[src/rtl/mac_arb_resp.sv]
// mac_arb_resp: one MAC of the PEB. It accepts a job from the arbiter bus
// while idle, streams ACT_LEN activation/weight pairs from memory, accumulates
// their signed products, and hands the partial sum to the PSUM side with a
// valid/ready handshake.
// Optional feature: define MAC_ASSIGN_CHK_EN to build the sticky
// assignment-while-busy flag MAC_AsgErr; otherwise MAC_AsgErr is tied to 0.
module mac_arb_resp #(
  parameter int MAC_NUM  = 27,
  parameter int MAC_ID   = 0,
  parameter int ACT_LEN  = 16,
  parameter int DATA_W   = 8,
  parameter int PSUM_W   = 24,
  parameter int IDWEI_W  = 5,
  parameter int ROW_W    = 4,
  parameter int IDPSUM_W = 4
) (
  input  logic                                 clk,
  input  logic                                 rst,
  input  logic [MAC_NUM-1:0]                   ARBMAC_Rst,
  input  logic [IDWEI_W*MAC_NUM-1:0]           ARBMAC_IDWei,
  input  logic [ROW_W*MAC_NUM-1:0]             ARBMAC_IDActRow,
  input  logic [IDPSUM_W*MAC_NUM-1:0]          ARBMAC_IDPSUM,
  output logic                                 MAC_ReqHelp,
  output logic                                 MACMEM_Rd,
  output logic [ROW_W+$clog2(ACT_LEN)-1:0]     MACMEM_ActAddr,
  output logic [IDWEI_W+$clog2(ACT_LEN)-1:0]   MACMEM_WeiAddr,
  input  logic [DATA_W-1:0]                    MEMMAC_Act,
  input  logic [DATA_W-1:0]                    MEMMAC_Wei,
  output logic                                 MACPSUM_Val,
  output logic [PSUM_W-1:0]                    MACPSUM_Dat,
  output logic [IDPSUM_W-1:0]                  MACPSUM_IDPSUM,
  input  logic                                 PSUMMAC_Rdy,
  output logic                                 MAC_AsgErr
);

  localparam int K_W  = $clog2(ACT_LEN);
  localparam int AA_W = ROW_W + K_W;
  localparam int WA_W = IDWEI_W + K_W;

  typedef enum logic [1:0] {IDLE, FETCH, DRAIN, OUT} state_t;

  state_t                state;
  logic [K_W-1:0]        k;
  logic [IDWEI_W-1:0]    id_wei;
  logic [ROW_W-1:0]      id_row;
  logic [IDPSUM_W-1:0]   id_psum;
  logic                  rd_d;
  logic [PSUM_W-1:0]     acc;

  // Only this MAC's pulse and bus slices matter; the rest of the buses are ignored.
  logic                  asg;
  logic [IDWEI_W-1:0]    wei_sl;
  logic [ROW_W-1:0]      row_sl;
  logic [IDPSUM_W-1:0]   psum_sl;
  logic                  unused_bus;

  assign asg     = ARBMAC_Rst[MAC_ID];
  assign wei_sl  = ARBMAC_IDWei[MAC_ID*IDWEI_W +: IDWEI_W];
  assign row_sl  = ARBMAC_IDActRow[MAC_ID*ROW_W +: ROW_W];
  assign psum_sl = ARBMAC_IDPSUM[MAC_ID*IDPSUM_W +: IDPSUM_W];
  assign unused_bus = ^{ARBMAC_Rst, ARBMAC_IDWei, ARBMAC_IDActRow, ARBMAC_IDPSUM};

  // Product is formed directly at PSUM_W: sign-extending both operands first
  // and truncating the result gives the modulo-2^PSUM_W wrap for free.
  logic signed [DATA_W-1:0] act_s, wei_s;
  logic signed [PSUM_W-1:0] prod_ext;

  assign act_s    = MEMMAC_Act;
  assign wei_s    = MEMMAC_Wei;
  assign prod_ext = PSUM_W'(act_s) * PSUM_W'(wei_s);

  assign MACPSUM_Dat    = acc;
  assign MACPSUM_IDPSUM = id_psum;

  // Control FSM: job capture, read sequencing, drain slot and output handshake.
  always_ff @(posedge clk) begin
    if (rst) begin
      state          <= IDLE;
      MAC_ReqHelp    <= 1'b1;
      MACMEM_Rd      <= 1'b0;
      MACPSUM_Val    <= 1'b0;
      MACMEM_ActAddr <= '0;
      MACMEM_WeiAddr <= '0;
      k              <= '0;
      id_wei         <= '0;
      id_row         <= '0;
      id_psum        <= '0;
    end else begin
      case (state)
        IDLE: begin
          if (asg) begin
            id_wei         <= wei_sl;
            id_row         <= row_sl;
            id_psum        <= psum_sl;
            k              <= '0;
            MACMEM_ActAddr <= AA_W'(row_sl) * AA_W'(ACT_LEN);
            MACMEM_WeiAddr <= WA_W'(wei_sl) * WA_W'(ACT_LEN);
            MACMEM_Rd      <= 1'b1;
            MAC_ReqHelp    <= 1'b0;
            state          <= FETCH;
          end
        end
        FETCH: begin
          if (k == K_W'(ACT_LEN - 1)) begin
            MACMEM_Rd <= 1'b0;
            state     <= DRAIN;
          end else begin
            k              <= k + K_W'(1);
            MACMEM_ActAddr <= MACMEM_ActAddr + AA_W'(1);
            MACMEM_WeiAddr <= MACMEM_WeiAddr + WA_W'(1);
          end
        end
        DRAIN: begin
          MACPSUM_Val <= 1'b1;
          state       <= OUT;
        end
        OUT: begin
          if (PSUMMAC_Rdy) begin
            MACPSUM_Val <= 1'b0;
            MAC_ReqHelp <= 1'b1;
            state       <= IDLE;
          end
        end
        default: state <= IDLE;
      endcase
    end
  end

  // Accumulate each returned pair the cycle it arrives (one cycle after its read).
  always_ff @(posedge clk) begin
    if (rst) begin
      rd_d <= 1'b0;
      acc  <= '0;
    end else begin
      rd_d <= MACMEM_Rd;
      if (state == IDLE && asg)
        acc <= '0;
      else if (rd_d)
        acc <= acc + prod_ext;
    end
  end

`ifdef MAC_ASSIGN_CHK_EN
  logic asg_err;

  // Sticky flag for an assignment pulse that lands while the MAC is busy.
  always_ff @(posedge clk) begin
    if (rst)
      asg_err <= 1'b0;
    else if (asg && state != IDLE)
      asg_err <= 1'b1;
  end

  assign MAC_AsgErr = asg_err;
`else
  assign MAC_AsgErr = 1'b0;
`endif

endmodule
[config.mk]
export PLATFORM = asap7
export DESIGN_NAME = mac_arb_resp
export DESIGN_NICKNAME = d
export VERILOG_FILES = /design/src/rtl/mac_arb_resp.sv
export SDC_FILE = /design/constraint.sdc
export NUM_CORES = 1
export LEC_CHECK = 0
export ABC_CLOCK_PERIOD_IN_PS = 1410
export BUFFER_PORTS_ARGS = -buffer_cell BUFx2_ASAP7_75t_R
export CAP_MARGIN = 10
export CORE_ASPECT_RATIO = 0.9
export CORE_MARGIN = 1.5
export CORE_UTILIZATION = 45
export CORNER = WC
export DETAILED_ROUTE_END_ITERATION = 10
export PLACE_DENSITY = 0.94
export SYNTH_ARGS = -nofsm -noshare
export SYNTH_HDL_FRONTEND = slang
export SYNTH_SLANG_ARGS = --single-unit
[constraint.sdc]
# times in ps, capacitances in fF
create_clock -name clk -period 1410 [get_ports clk]
set_input_delay 70.5 -clock clk [delete_from_list [all_inputs] [get_ports clk]]
set_output_delay 70.5 -clock clk [all_outputs]
set_load 10 [all_outputs]
== Word level (Yosys, flattened, before mapping) ==
Cells that the tools add are included.
Word-level totals
  bits in registers: 55
  output and inout bits: 49
  word-level logic and storage cells: 56
Cells by class
  add/subtract/negate cells: 4
  $mul: 1
  equality and inequality tests: 8
  muxes and demuxes: 21
  reduce and logical (&&, ||, !) cells: 12
Operators with widths (count)
  adder 24 bit: 1
  two-way mux 9 bit: 2
  case mux 9 bit (2 select lines): 1
  multiplier 8 x 8 -> 16 bit: 1
  two-way mux 8 bit: 2
  case mux 8 bit (2 select lines): 1
  AND reduction 3 bit: 4
  adder 9 x 1 -> 9 bit, second input constant: 1
  adder 8 x 1 -> 8 bit, second input constant: 1
  two-way mux 4 bit: 2
  != test 2 bit, second input constant: 4
  case mux 2 bit (4 select lines): 1
  case mux 4 bit (2 select lines): 1
  two-way mux 2 bit: 3
  case mux 1 bit (2 select lines): 3
  nonzero test 2 bit: 3
  two-way mux 1 bit: 5
  adder 4 x 1 -> 4 bit, second input constant: 1
  equality test 2 bit, second input constant: 2
  equality test 4 bit, second input constant: 1
  AND reduction 2 bit: 2
  equality test 2 x 1 -> 1 bit, second input constant: 1
  zero test 2 bit: 1
  OR reduction 2 bit: 1
  logical AND 1 bit: 1

== Longest topological paths before layout ==
Gate-level depths: netlist (run 1).
  word-level depth: 3
  gate-level depth with buffers: 26
  gate-level depth less buffers: 24

== Worst setup path after synthesis (run 1) ==
No wires, ideal clock.
  path kind: input-to-reg
  from: in MEMMAC_Wei[0]
  to: reg acc[18], in the netlist MACPSUM_Dat[18]
  data arrival time: 1301.0 ps
  slack: 101.1 ps
  stages on the path: 25
  buffers on the path: 3
  path through: BUFx6f -> BUFx2 -> NAND2x1 -> XNOR2x2 -> FAx1 -> XOR2x2 -> FAx1 -> INVx1 -> FAx1 -> INVx1 -> FAx1 -> MAJx2 -> MAJx2 -> FAx1 -> FAx1 -> AO21x1 -> AO31x2 -> AOI22x1 -> AO221x1 -> OA211x2 -> NOR3x1 -> AO22x2 -> XNOR2x1 -> OA211x2 -> BUFx6f
Between the ends
  longest elaborated chain between the ends: 2
Ends and longest elaborated chain
  from (decl): RTL line 28  | input logic [DATA_W-1:0] MEMMAC_Wei,
  multiplier 8 x 8 -> 16 bit: RTL line 70  | assign prod_ext = PSUM_W'(act_s) * PSUM_W'(wei_s);
  adder 24 bit: RTL line 139  | acc <= acc + prod_ext;
  to (signal assigned): RTL line 139
  to (decl): RTL line 48  | logic [PSUM_W-1:0] acc;
No other way between the ends.
A chain may end at the register's enable or synchronous reset.

== Worst setup path after layout (run 1) ==
  from: in MEMMAC_Wei[0]
  to: reg acc[21], in the netlist MACPSUM_Dat[21]
The elaborated chain is that of the path after synthesis.

==> results of run 1 <==
==> cell type report <==
class,count,share of cell area (%)
inverters,144,6.45
well taps,98,2.91
flip-flops and latches,55,16.3
multi-input cells,541,66.6
clock buffers,6,0.964
tie cells,1,0.0445
repair buffers,85,6.31
clock inverters,2,0.430
==> placed cells by master (no fill, tap or decap), drive strengths merged, types with 9 or more instances in the layout <==
cell type	instances
OA21	11
AO21	50
BUF	91
INV	145
OR3	34
OAI21	15
OR4	9
NOR2	20
XOR2	14
AND2	79
MAJ	16
AND3	32
DFFHQN	55
OA211	24
AOI21	15
XNOR2	46
OR2	15
NAND2	43
FA	51
==> report_power, final <==
group          internal, uW  leakage (uW)  total [uW]  switching [uW]
combinational          97.2         0.948         204             106
sequential             40.2         0.144        43.4            2.99
clock                  11.6        0.0228        25.0            13.4
total                   149          1.12         272             122
==> worst paths after layout <==
path	startpoint	endpoint	slack, ps	cells after the start
min	PSUMMAC_Rdy	state[1]$_SDFFE_PP0P_	24	3
min reg2reg	MACMEM_Rd$_SDFFE_PP0P_	rd_d$_SDFF_PP0_	87	1
max	MEMMAC_Wei[0]	MACPSUM_Dat[21]$_SDFFE_PP0P_	170	23
max reg2reg	MACPSUM_Dat[0]$_SDFFE_PP0P_	MACPSUM_Dat[18]$_SDFFE_PP0P_	336	24
==> cells by family (layout without fill, tap and decap cells) <==
| kind of cell | count (synthesis) | count (layout) |
|---|---|---|
| buffers and inverters | 200 | 237 |
| other | 1 | 1 |
| xor gates and xnor gates | 60 | 60 |
| DFF | 55 | 55 |
| and+or+nand+nor | 248 | 248 |
| AOI/OAI and AO/OA | 166 | 166 |
| adders and majority gates | 67 | 67 |
==> worst max-delay path, cell delays in order <==
cell and delay (ps):
BUFx2 60, NAND2x1 36, XNOR2x2 64, FAx1 101, XOR2x2 68, FAx1 83, INVx1 30, FAx1 112
INVx1 47, FAx1 52, MAJx2 54, MAJx2 45, FAx1 51, INVx1 31, MAJx2 51, AO221x1 44
AO22x1 57, AO21x1 44, AO31x2 47, OR3x1 51, AO21x1 35, XNOR2x2 43, AND2x2 28
==> routing by layer <==
layer,GRT usage (%),up-vias,part of all wire (%)
M1,-,2555,-
M2,15.7,3717,31
M3,17.0,429,54
M4,2.13,70,11
M5,1.76,0,3.8
M6,0,0,0
M7,0,-,0
==> registers in the layout (all words and copies together) (netlist names) <==
register / count
MACPSUM_Dat: 24
MACMEM_WeiAddr: 9
MACMEM_ActAddr: 8
MACPSUM_IDPSUM: 4
k: 4
state: 2
MACMEM_Rd: 1
MACPSUM_Val: 1
MAC_ReqHelp: 1
rd_d: 1
==> cell usage after synthesis (2+ instances only) <==
| cell | number | area share [%] |
|---|---|---|
| INVx1 | 142 | 6.7 |
| AND2x2 | 78 | 7.4 |
| DFFHQNx1 | 55 | 17 |
| FAx1 | 51 | 11 |
| AO21x1 | 50 | 4.7 |
| BUFx2 | 48 | 3.8 |
| XNOR2x2 | 45 | 7.8 |
| NAND2x1 | 43 | 4.1 |
| OR3x1 | 34 | 3.2 |
| AND3x1 | 32 | 3.0 |
| OA211x2 | 24 | 3.0 |
| NOR2x1 | 20 | 1.9 |
| MAJx2 | 16 | 2.3 |
| AOI21x1 | 15 | 1.9 |
| OAI21x1 | 15 | 1.9 |
| OR2x2 | 15 | 1.4 |
| XOR2x2 | 14 | 2.4 |
| OA21x2 | 11 | 1.2 |
| OR4x1 | 9 | 0.99 |
| AND4x1 | 8 | 0.88 |
| AO221x1 | 8 | 1.3 |
| AO211x2 | 7 | 1.8 |
| AO22x1 | 6 | 0.85 |
| AO31x2 | 6 | 1.5 |
| BUFx6f | 5 | 0.79 |
| OA22x2 | 5 | 0.79 |
| AND5x1 | 3 | 0.38 |
| AO32x1 | 3 | 0.38 |
| AOI211x1 | 3 | 0.57 |
| AOI22x1 | 3 | 0.47 |
| OA221x2 | 3 | 0.76 |
| BUFx3 | 2 | 0.19 |
| NOR3x1 | 2 | 0.35 |
==> stage by stage <==
| step | worst slack [ps] | cell area, um^2 | util, % | hold WS [ps] |
|---|---|---|---|---|
| after floorplan | 101 | 92.4 | - | 80.4 |
| after global placement | 105 | 96.9 | 48.6 | 83.3 |
| after detailed placement | 76.4 | 96.9 | 48.6 | 87.1 |
| after CTS | 177 | 98.3 | 49.3 | 25.3 |
| after global routing | 120 | 98.3 | 49.3 | 24.3 |
| final | 170 | 98.3 | 49.3 | 24.5 |
==> impl_metrics.env, run 1 <==
export IMPL_syn_inst=797
export IMPL_min_path_type="primary input to register"
export IMPL_yosysSeqAreaShare_pct=17.4
export IMPL_cts_setup_buffers=0
export IMPL_rows=49
export IMPL_cp_max_fo=18
export IMPL_start_util_pct=46.3
export IMPL_cts_tree="done"
export IMPL_wirelength_um=1890
export IMPL_netlist_area_um2=92.4
export IMPL_cp_arrival_ps=1310
export IMPL_status="finished clean"
export IMPL_cts_resized=0
export IMPL_seq_area_um2=16.0
export IMPL_slew_violations=0
export IMPL_endpoint_kind="register"
export IMPL_async_flop_share_pct=0
export IMPL_routedWlPerCell_um=2.03
export IMPL_synth_flop_cell="DFFHQNx1"
export IMPL_routed_wl_m4_um=207
export IMPL_n_antenna_cell=0
export IMPL_synth_xor_area_share_pct=10.4
export IMPL_coreArea_um2=199
export IMPL_tightest_slew_ps=280
export IMPL_tns_ps=0
export IMPL_multi_input_area_um2=65.4
export IMPL_dpl_cell_count=924
export IMPL_cts_sinks=55
export IMPL_power_uw=272
export IMPL_start_kind="primary input"
export IMPL_setup_viol=0
export IMPL_wl_m2_um=591
export IMPL_die_area_um2=300
export IMPL_fillers=849
export IMPL_grt_overflow=0
export IMPL_grt_max_degree=25
export IMPL_final_cells=932
export IMPL_grt_use_total_pct=7.65
export IMPL_synth_comb_area_leader="simple AND/OR/NAND/NOR gates"
export IMPL_area_growth_syn_to_layout_pct=6.39
export IMPL_dp_hpwl_um=1600
export IMPL_cts_buffers_inserted=5
export IMPL_period_share_pct=87.9
export IMPL_grt_pass1_vias=6378
export IMPL_htree_num_levels=2
export IMPL_rsz0062_at_grt="false"
export IMPL_antenna_left=0
export IMPL_drtPass1Iterations=4
export IMPL_power_density_mw_per_mm2=2770
export IMPL_root_buffer="BUFx4"
export IMPL_synth_simple_gate_area_share_pct=24.4
export IMPL_power_leakage_uw=1.12
export IMPL_syn_avg_cell_area_um2=0.116
export IMPL_drive_gt1_share_pct=39.1
export IMPL_final_nets=1281
export IMPL_portBuffers=80
export IMPL_hold_buffers=0
export IMPL_synth_cell_types=49
export IMPL_ios=446
export IMPL_wl_m3_um=1020
export IMPL_synth_fa_ha_area_share_pct=13.5
export IMPL_ys_ff_latch=55
export IMPL_synthesis_nets=1245
export IMPL_vias=6771
export IMPL_drv_cap=0
export IMPL_die_x_um=18.1
export IMPL_place_gp_congestion=0.571
export IMPL_die_h_um=16.6
export IMPL_vdd_ir_drop_max_uv=1120
export IMPL_clk_latency_ps=91
export IMPL_via_per_inst=7.27
export IMPL_clock_skew_final_ps=9.48
export IMPL_route_detailed_drc=0
export IMPL_slew_headroom_pct=12.6
export IMPL_yosys_warnings=1
export IMPL_critPathRequiredTime_ps=1480
export IMPL_grt_pass1_wl_um=3080
export IMPL_fmax_mhz=807
export IMPL_dr_first_iter_drc_count=149
export IMPL_crit_type="primary input to register"
export IMPL_period_minus_slack_ps=1240
export IMPL_synth_compound_area_share_pct=22.4
export IMPL_clkTransAtPathRegs_ps=55
export IMPL_clockBufferDepth=2
export IMPL_finalHoldViolCount=0
No activity file was read; power rests on OpenSTA's default activity.
==> inputs of run 2 (changes only) <==
- CORE_ASPECT_RATIO: 0.9 -> not set
==> run 2 against run 1 <==
Net effect: clock-buffer cell count decreased by 1; sequential power about the same; global-route usage decreased by 0.15 points; first-iteration DRC count increased by 15%; critical endpoint is now MACPSUM_Dat[19]$_SDFFE_PP0P_; hold slack got worse by 6.1 ps; utilization decreased by 0.36 points; non-clock buffer count unchanged; critical path depth unchanged; power decreased by 2.4%.
==> impl_metrics.env, run 2 (synthesis results as in run 1) <==
export IMPL_wl_m2_um=694
export IMPL_power_density_mw_per_mm2=2700
export IMPL_final_cells=938
export IMPL_routedWlPerCell_um=1.97
export IMPL_holdPathStages=3
export IMPL_drive_gt1_share_pct=39.1
export IMPL_place_gp_congestion=0.544
export IMPL_hold_buffers=0
export IMPL_dr_first_iter_drc_count=171
export IMPL_dp_hpwl_um=1510
export IMPL_r2r_cells=24
export IMPL_cp_arrival_ps=1348
export IMPL_cts_setup_buffers=0
export IMPL_highest_layer="M5"
export IMPL_final_util_pct=48.9
export IMPL_dpl_cell_area_um2=97.1
export IMPL_final_nets=1281
export IMPL_crit_type="primary input to register"
export IMPL_status="finished clean"
export IMPL_crit_buf_inv=5
export IMPL_min_to="state[1]$_SDFFE_PP0P_"
export IMPL_dpl_cell_count=930
export IMPL_route_detailed_drc=0
export IMPL_die_h_um=17.3
export IMPL_rsz0062_at_grt="false"
export IMPL_wl_m3_um=850
export IMPL_portBuffers=80
export IMPL_vdd_ir_drop_max_uv=1000
export IMPL_clockBufferDepth=2
export IMPL_power_leakage_uw=1.11
export IMPL_grt_use_total_pct=7.49
export IMPL_min_path_type="primary input to register"
export IMPL_cts_resized=0
export IMPL_r2r_start="MACPSUM_Dat[0]$_SDFFE_PP0P_"
export IMPL_die_x_um=17.3
export IMPL_slowest_stage="FAx1"
export IMPL_layout_cells_most_common="INVx1"
export IMPL_area_growth_syn_to_layout_pct=6.46
export IMPL_period_share_pct=90.8
export IMPL_fmax_mhz=781
export IMPL_wirelength_um=1850
export IMPL_drv_cap=0
export IMPL_min_delay_start="PSUMMAC_Rdy"
export IMPL_antenna_left=0
export IMPL_clkTransAtPathRegs_ps=55
export IMPL_tns_ps=0
export IMPL_period_minus_slack_ps=1280
export IMPL_cp_max_fo=16
export IMPL_root_buffer="BUFx4"
export IMPL_routed_wl_m4_um=265
export IMPL_start_util_pct=46.0
export IMPL_tightest_slew_ps=269
export IMPL_coreArea_um2=201
export IMPL_clock_skew_final_ps=10.4
export IMPL_setup_viol=0
export IMPL_cts_buffers_inserted=5
export IMPL_endpoint_kind="register"
export IMPL_cts_tree="done"
export IMPL_critPathRequiredTime_ps=1479
export IMPL_grt_max_degree=25
export IMPL_drtPass1Iterations=4
export IMPL_cts_sinks=55
export IMPL_rows=52
export IMPL_ios=446
export IMPL_grt_overflow=0
export IMPL_crit_family="adder cells"
export IMPL_via_per_inst=7.21
export IMPL_largest_register_ffs=24
export IMPL_path_cells="BUFx2, AND2x2, XNOR2x2, FAx1, INVx1, FAx1, INVx1, FAx1, INVx1, FAx1, MAJx2, MAJx2, FAx1, INVx1, MAJx2, AO221x1, AO22x1, AO21x1, AO31x2, OR3x1, AO21x1, XNOR2x2, AND2x2"
export IMPL_slew_violations=0
export IMPL_r2r_end="MACPSUM_Dat[18]$_SDFFE_PP0P_"
export IMPL_clk_latency_ps=93
export IMPL_cp_common_cell="FAx1"
export IMPL_grt_pass1_wl_um=3020
export IMPL_die_area_um2=300
export IMPL_final_cell_mix="INVx1, BUFx2, AND2x2"
export IMPL_slew_headroom_pct=15.9
export IMPL_n_antenna_cell=0
export IMPL_reg2reg_slack_ps=338
export IMPL_start_kind="primary input"
export IMPL_htree_num_levels=2
export IMPL_vias=6761
export IMPL_final_design_area_no_fill_um2=98.3
export IMPL_grt_pass1_vias=6283
export IMPL_finalHoldViolCount=0
export IMPL_cpPeakStageDelay_ps=149
-- run 2: changes by cell type in the layout (fill, tap and decap cells not counted), sizes merged --
cell,previous run,this run
BUF,91,90
CKINVDC,1,2
-- run 2: layout make-up --
cell class	count	area, um^2
sequential	55	16.0
tie	1	0.0437
clock buffer	5	0.510
inverter	144	6.34
timing repair buffer	85	6.20
tap	104	3.03
multi-input combinational	541	65.4
clock inverter	3	0.744
fill	859	103
-- run 2: through the flow --
stage	setup slack, ps	power, uW	hold slack, ps
floorplan	101	231	80.4
global route	79.3	276	13.5
CTS	126	266	15.5
global placement	60.5	243	82.4
finish	130	266	18.4
detailed placement	26.0	247	86.7
-- run 2: worst reg2reg max path, stage delays in order (launching register included) --
cell	delay, ps
DFFHQNx1	96
INVx1	23
AND3x1	31
FAx1	32
INVx1	27
FAx1	34
INVx1	27
FAx1	35
INVx1	27
FAx1	48
INVx1	33
FAx1	53
MAJx2	52
MAJx2	39
FAx1	40
FAx1	72
AO31x2	53
AO31x2	41
AOI22x1	20
AO221x1	49
OA211x2	68
NOR3x1	29
AO22x2	43
XNOR2x1	32
OA211x2	43
-- run 2: worst max path at each step --
stage / from / end / slack [ps] / cells after the start
2_1_floorplan: MEMMAC_Wei[0] / MACPSUM_Dat[18]$_SDFFE_PP0P_ / 101 / 25
3_3_place_gp: MEMMAC_Wei[1] / MACPSUM_Dat[19]$_SDFFE_PP0P_ / 60 / 23
3_5_place_dp: MEMMAC_Wei[4] / MACPSUM_Dat[20]$_SDFFE_PP0P_ / 26 / 22
4_1_cts: MEMMAC_Wei[4] / MACPSUM_Dat[20]$_SDFFE_PP0P_ / 126 / 22
5_1_grt: MEMMAC_Wei[4] / MACPSUM_Dat[20]$_SDFFE_PP0P_ / 79 / 22
6_report: MEMMAC_Wei[1] / MACPSUM_Dat[19]$_SDFFE_PP0P_ / 130 / 23
-- run 2: where the power goes --
group          internal, uW  switching [uW]
clock network          6.56            14.0
registers              40.2            2.97
logic                  96.7             104
-- run 2: routing by layer --
metal,up-vias,GRT usage [%]
M3,526,14.2
M2,3636,18.7
M5,0,1.41
M6,0,0
M1,2553,-
M7,-,0
M4,46,2.25
==> inputs of run 3 (changes only) <==
--- a/config.mk
+++ b/config.mk
@@ -14,3 +14,3 @@
 export DETAILED_ROUTE_END_ITERATION = 10
-export PLACE_DENSITY = 0.94
+export PLACE_DENSITY_LB_ADDON = 0.25
 export SYNTH_ARGS = -nofsm -noshare
--- a/constraint.sdc
+++ b/constraint.sdc
@@ -4,2 +4,2 @@
 set_output_delay 70.5 -clock clk [all_outputs]
-set_load 10 [all_outputs]
+set_load 0.5 [all_outputs]
==> run 3 against run 2 <==
Net effect: clock-buffer cell count is the same; sequential share of layout area is essentially flat; register-to-register slack is essentially flat; first-iteration DRC count grew 49%; routed wire length grew 2.4%; final cell count grew 0.21%; utilization grew 0.073 points; combinational power shrank 4%; hold slack lost 2.0 ps; maximum frequency grew 3.6%; sequential cell count is the same; critical path type unchanged; largest cell class unchanged.
==> impl_metrics.env, run 3 (synthesis results as in run 1) <==
export IMPL_antenna_left=0
export IMPL_layout_cells_most_common="INVx1"
export IMPL_power_leakage_uw=1.11
export IMPL_final_util_pct=49.0
export IMPL_period_share_pct=87.6
export IMPL_endpoint_kind="register"
export IMPL_period_minus_slack_ps=1235
export IMPL_vias=6565
export IMPL_path_cells="BUFx2, NAND2x1, XNOR2x2, FAx1, XOR2x2, FAx1, INVx1, FAx1, INVx1, FAx1, XNOR2x2, XNOR2x2, MAJx2, FAx1, FAx1, AO31x2, AO31x2, AOI22x1, AO221x1, OA211x2, NOR3x1, AO22x2, XNOR2x1, OA211x2"
export IMPL_final_nets=1283
export IMPL_die_h_um=17.3
export IMPL_cts_resized=0
export IMPL_via_per_inst=6.98
export IMPL_drive_gt1_share_pct=39.2
export IMPL_crit_type="primary input to register"
export IMPL_tns_ps=0
export IMPL_setup_viol=0
export IMPL_route_detailed_drc=0
export IMPL_grt_pass1_vias=5879
export IMPL_area_growth_syn_to_layout_pct=6.61
export IMPL_rsz0062_at_grt="false"
export IMPL_hold_slack_ps=16.4
export IMPL_critPathRequiredTime_ps=1479
export IMPL_rows=52
export IMPL_n_antenna_cell=0
export IMPL_clockBufferDepth=2
export IMPL_grt_max_degree=25
export IMPL_cts_sinks=55
export IMPL_finalHoldViolCount=0
export IMPL_routedWlPerCell_um=2.01
export IMPL_power_density_mw_per_mm2=2610
export IMPL_portBuffers=80
export IMPL_cp_common_cell="FAx1"
export IMPL_grt_overflow=0
export IMPL_clk_latency_ps=94
export IMPL_fmax_mhz=810
export IMPL_clkTransAtPathRegs_ps=58
export IMPL_reg2reg_slack_ps=337
export IMPL_cts_setup_buffers=0
export IMPL_hold_buffers=0
export IMPL_slowest_stage="FAx1"
export IMPL_cts_buffers_inserted=5
export IMPL_grt_use_total_pct=7.62
export IMPL_root_buffer="BUFx4"
export IMPL_htree_num_levels=2
export IMPL_die_area_um2=300
export IMPL_status="finished clean"
export IMPL_grt_pass1_wl_um=3000
export IMPL_start_kind="primary input"
export IMPL_ios=446
export IMPL_slew_headroom_pct=14.6
export IMPL_coreArea_um2=201
export IMPL_tightest_slew_ps=273
export IMPL_slew_violations=0
export IMPL_min_path_type="primary input to register"
export IMPL_vdd_ir_drop_max_uv=974
export IMPL_clock_skew_final_ps=10.3
export IMPL_cp_max_fo=18
export IMPL_start_util_pct=46.0
export IMPL_place_gp_congestion=0.572
export IMPL_dr_first_iter_drc_count=254
export IMPL_final_cell_mix="INVx1, BUFx2, AND2x2"
export IMPL_drv_cap=0
export IMPL_drtPass1Iterations=4
export IMPL_cts_tree="done"
export IMPL_dp_hpwl_um=1510
export IMPL_die_x_um=17.3
export IMPL_wirelength_um=1890
export IMPL_cpPeakStageDelay_ps=99
export IMPL_cp_arrival_ps=1304
export IMPL_largest_register_ffs=24
==> run 3: worst max-delay path: cells and delay by family <==
kind                       cells  cell delay, ps
and+or+nand+nor                2              65
buffers and inverters          3             127
AOI/OAI and AO/OA              7             317
xor gates and xnor gates       5             285
adders and majority gates      7             433
==> run 3: final cells by class <==
class	instances	area, um^2
timing repair buffer	87	6.34
tie	1	0.0437
fill	1096	102
clock buffer	5	0.510
multi-input combinational	541	65.4
inverter	144	6.34
tap	104	3.03
clock inverter	3	0.744
sequential	55	16.0
==> run 3: per-stage QoR <==
stage | instances | total power [uW] | area [um^2] | setup slack, ps
finish | 940 | 257 | 98.5 | 175
global route | 940 | 269 | 98.5 | 134
CTS | 940 | 258 | 98.5 | 180
detailed placement | 932 | 238 | 97.2 | 77.5
global placement | 932 | 237 | 97.2 | 86.7
floorplan | 797 | 222 | 92.4 | 108
==> run 3: metal layers <==
metal	track usage, %	routed length (um)	up-vias	share of wire [%]
M5	1.31	33	0	1.7
M4	3.24	229	29	12
M2	20.3	856	3668	45
M7	0	0	-	0
M3	12.7	773	311	41
M1	-	-	2557	-
M6	0	0	0	0
==> run 3: final timing paths <==
kind,start,endpoint,cells past startpoint
worst min-delay path,PSUMMAC_Rdy,state[1]$_SDFFE_PP0P_,3
worst max-delay path,MEMMAC_Wei[0],MACPSUM_Dat[18]$_SDFFE_PP0P_,24
worst min register to register,MACMEM_Rd$_SDFFE_PP0P_,rd_d$_SDFF_PP0_,1
worst max register to register,MACPSUM_Dat[0]$_SDFFE_PP0P_,MACPSUM_Dat[18]$_SDFFE_PP0P_,24
==> run 3: power by group <==
part | switching (uW) | internal, uW | total (uW)
sequential | 2.93 | 40.2 | 43.3
clock | 14.2 | 6.56 | 20.8
combinational | 94.7 | 97.1 | 193
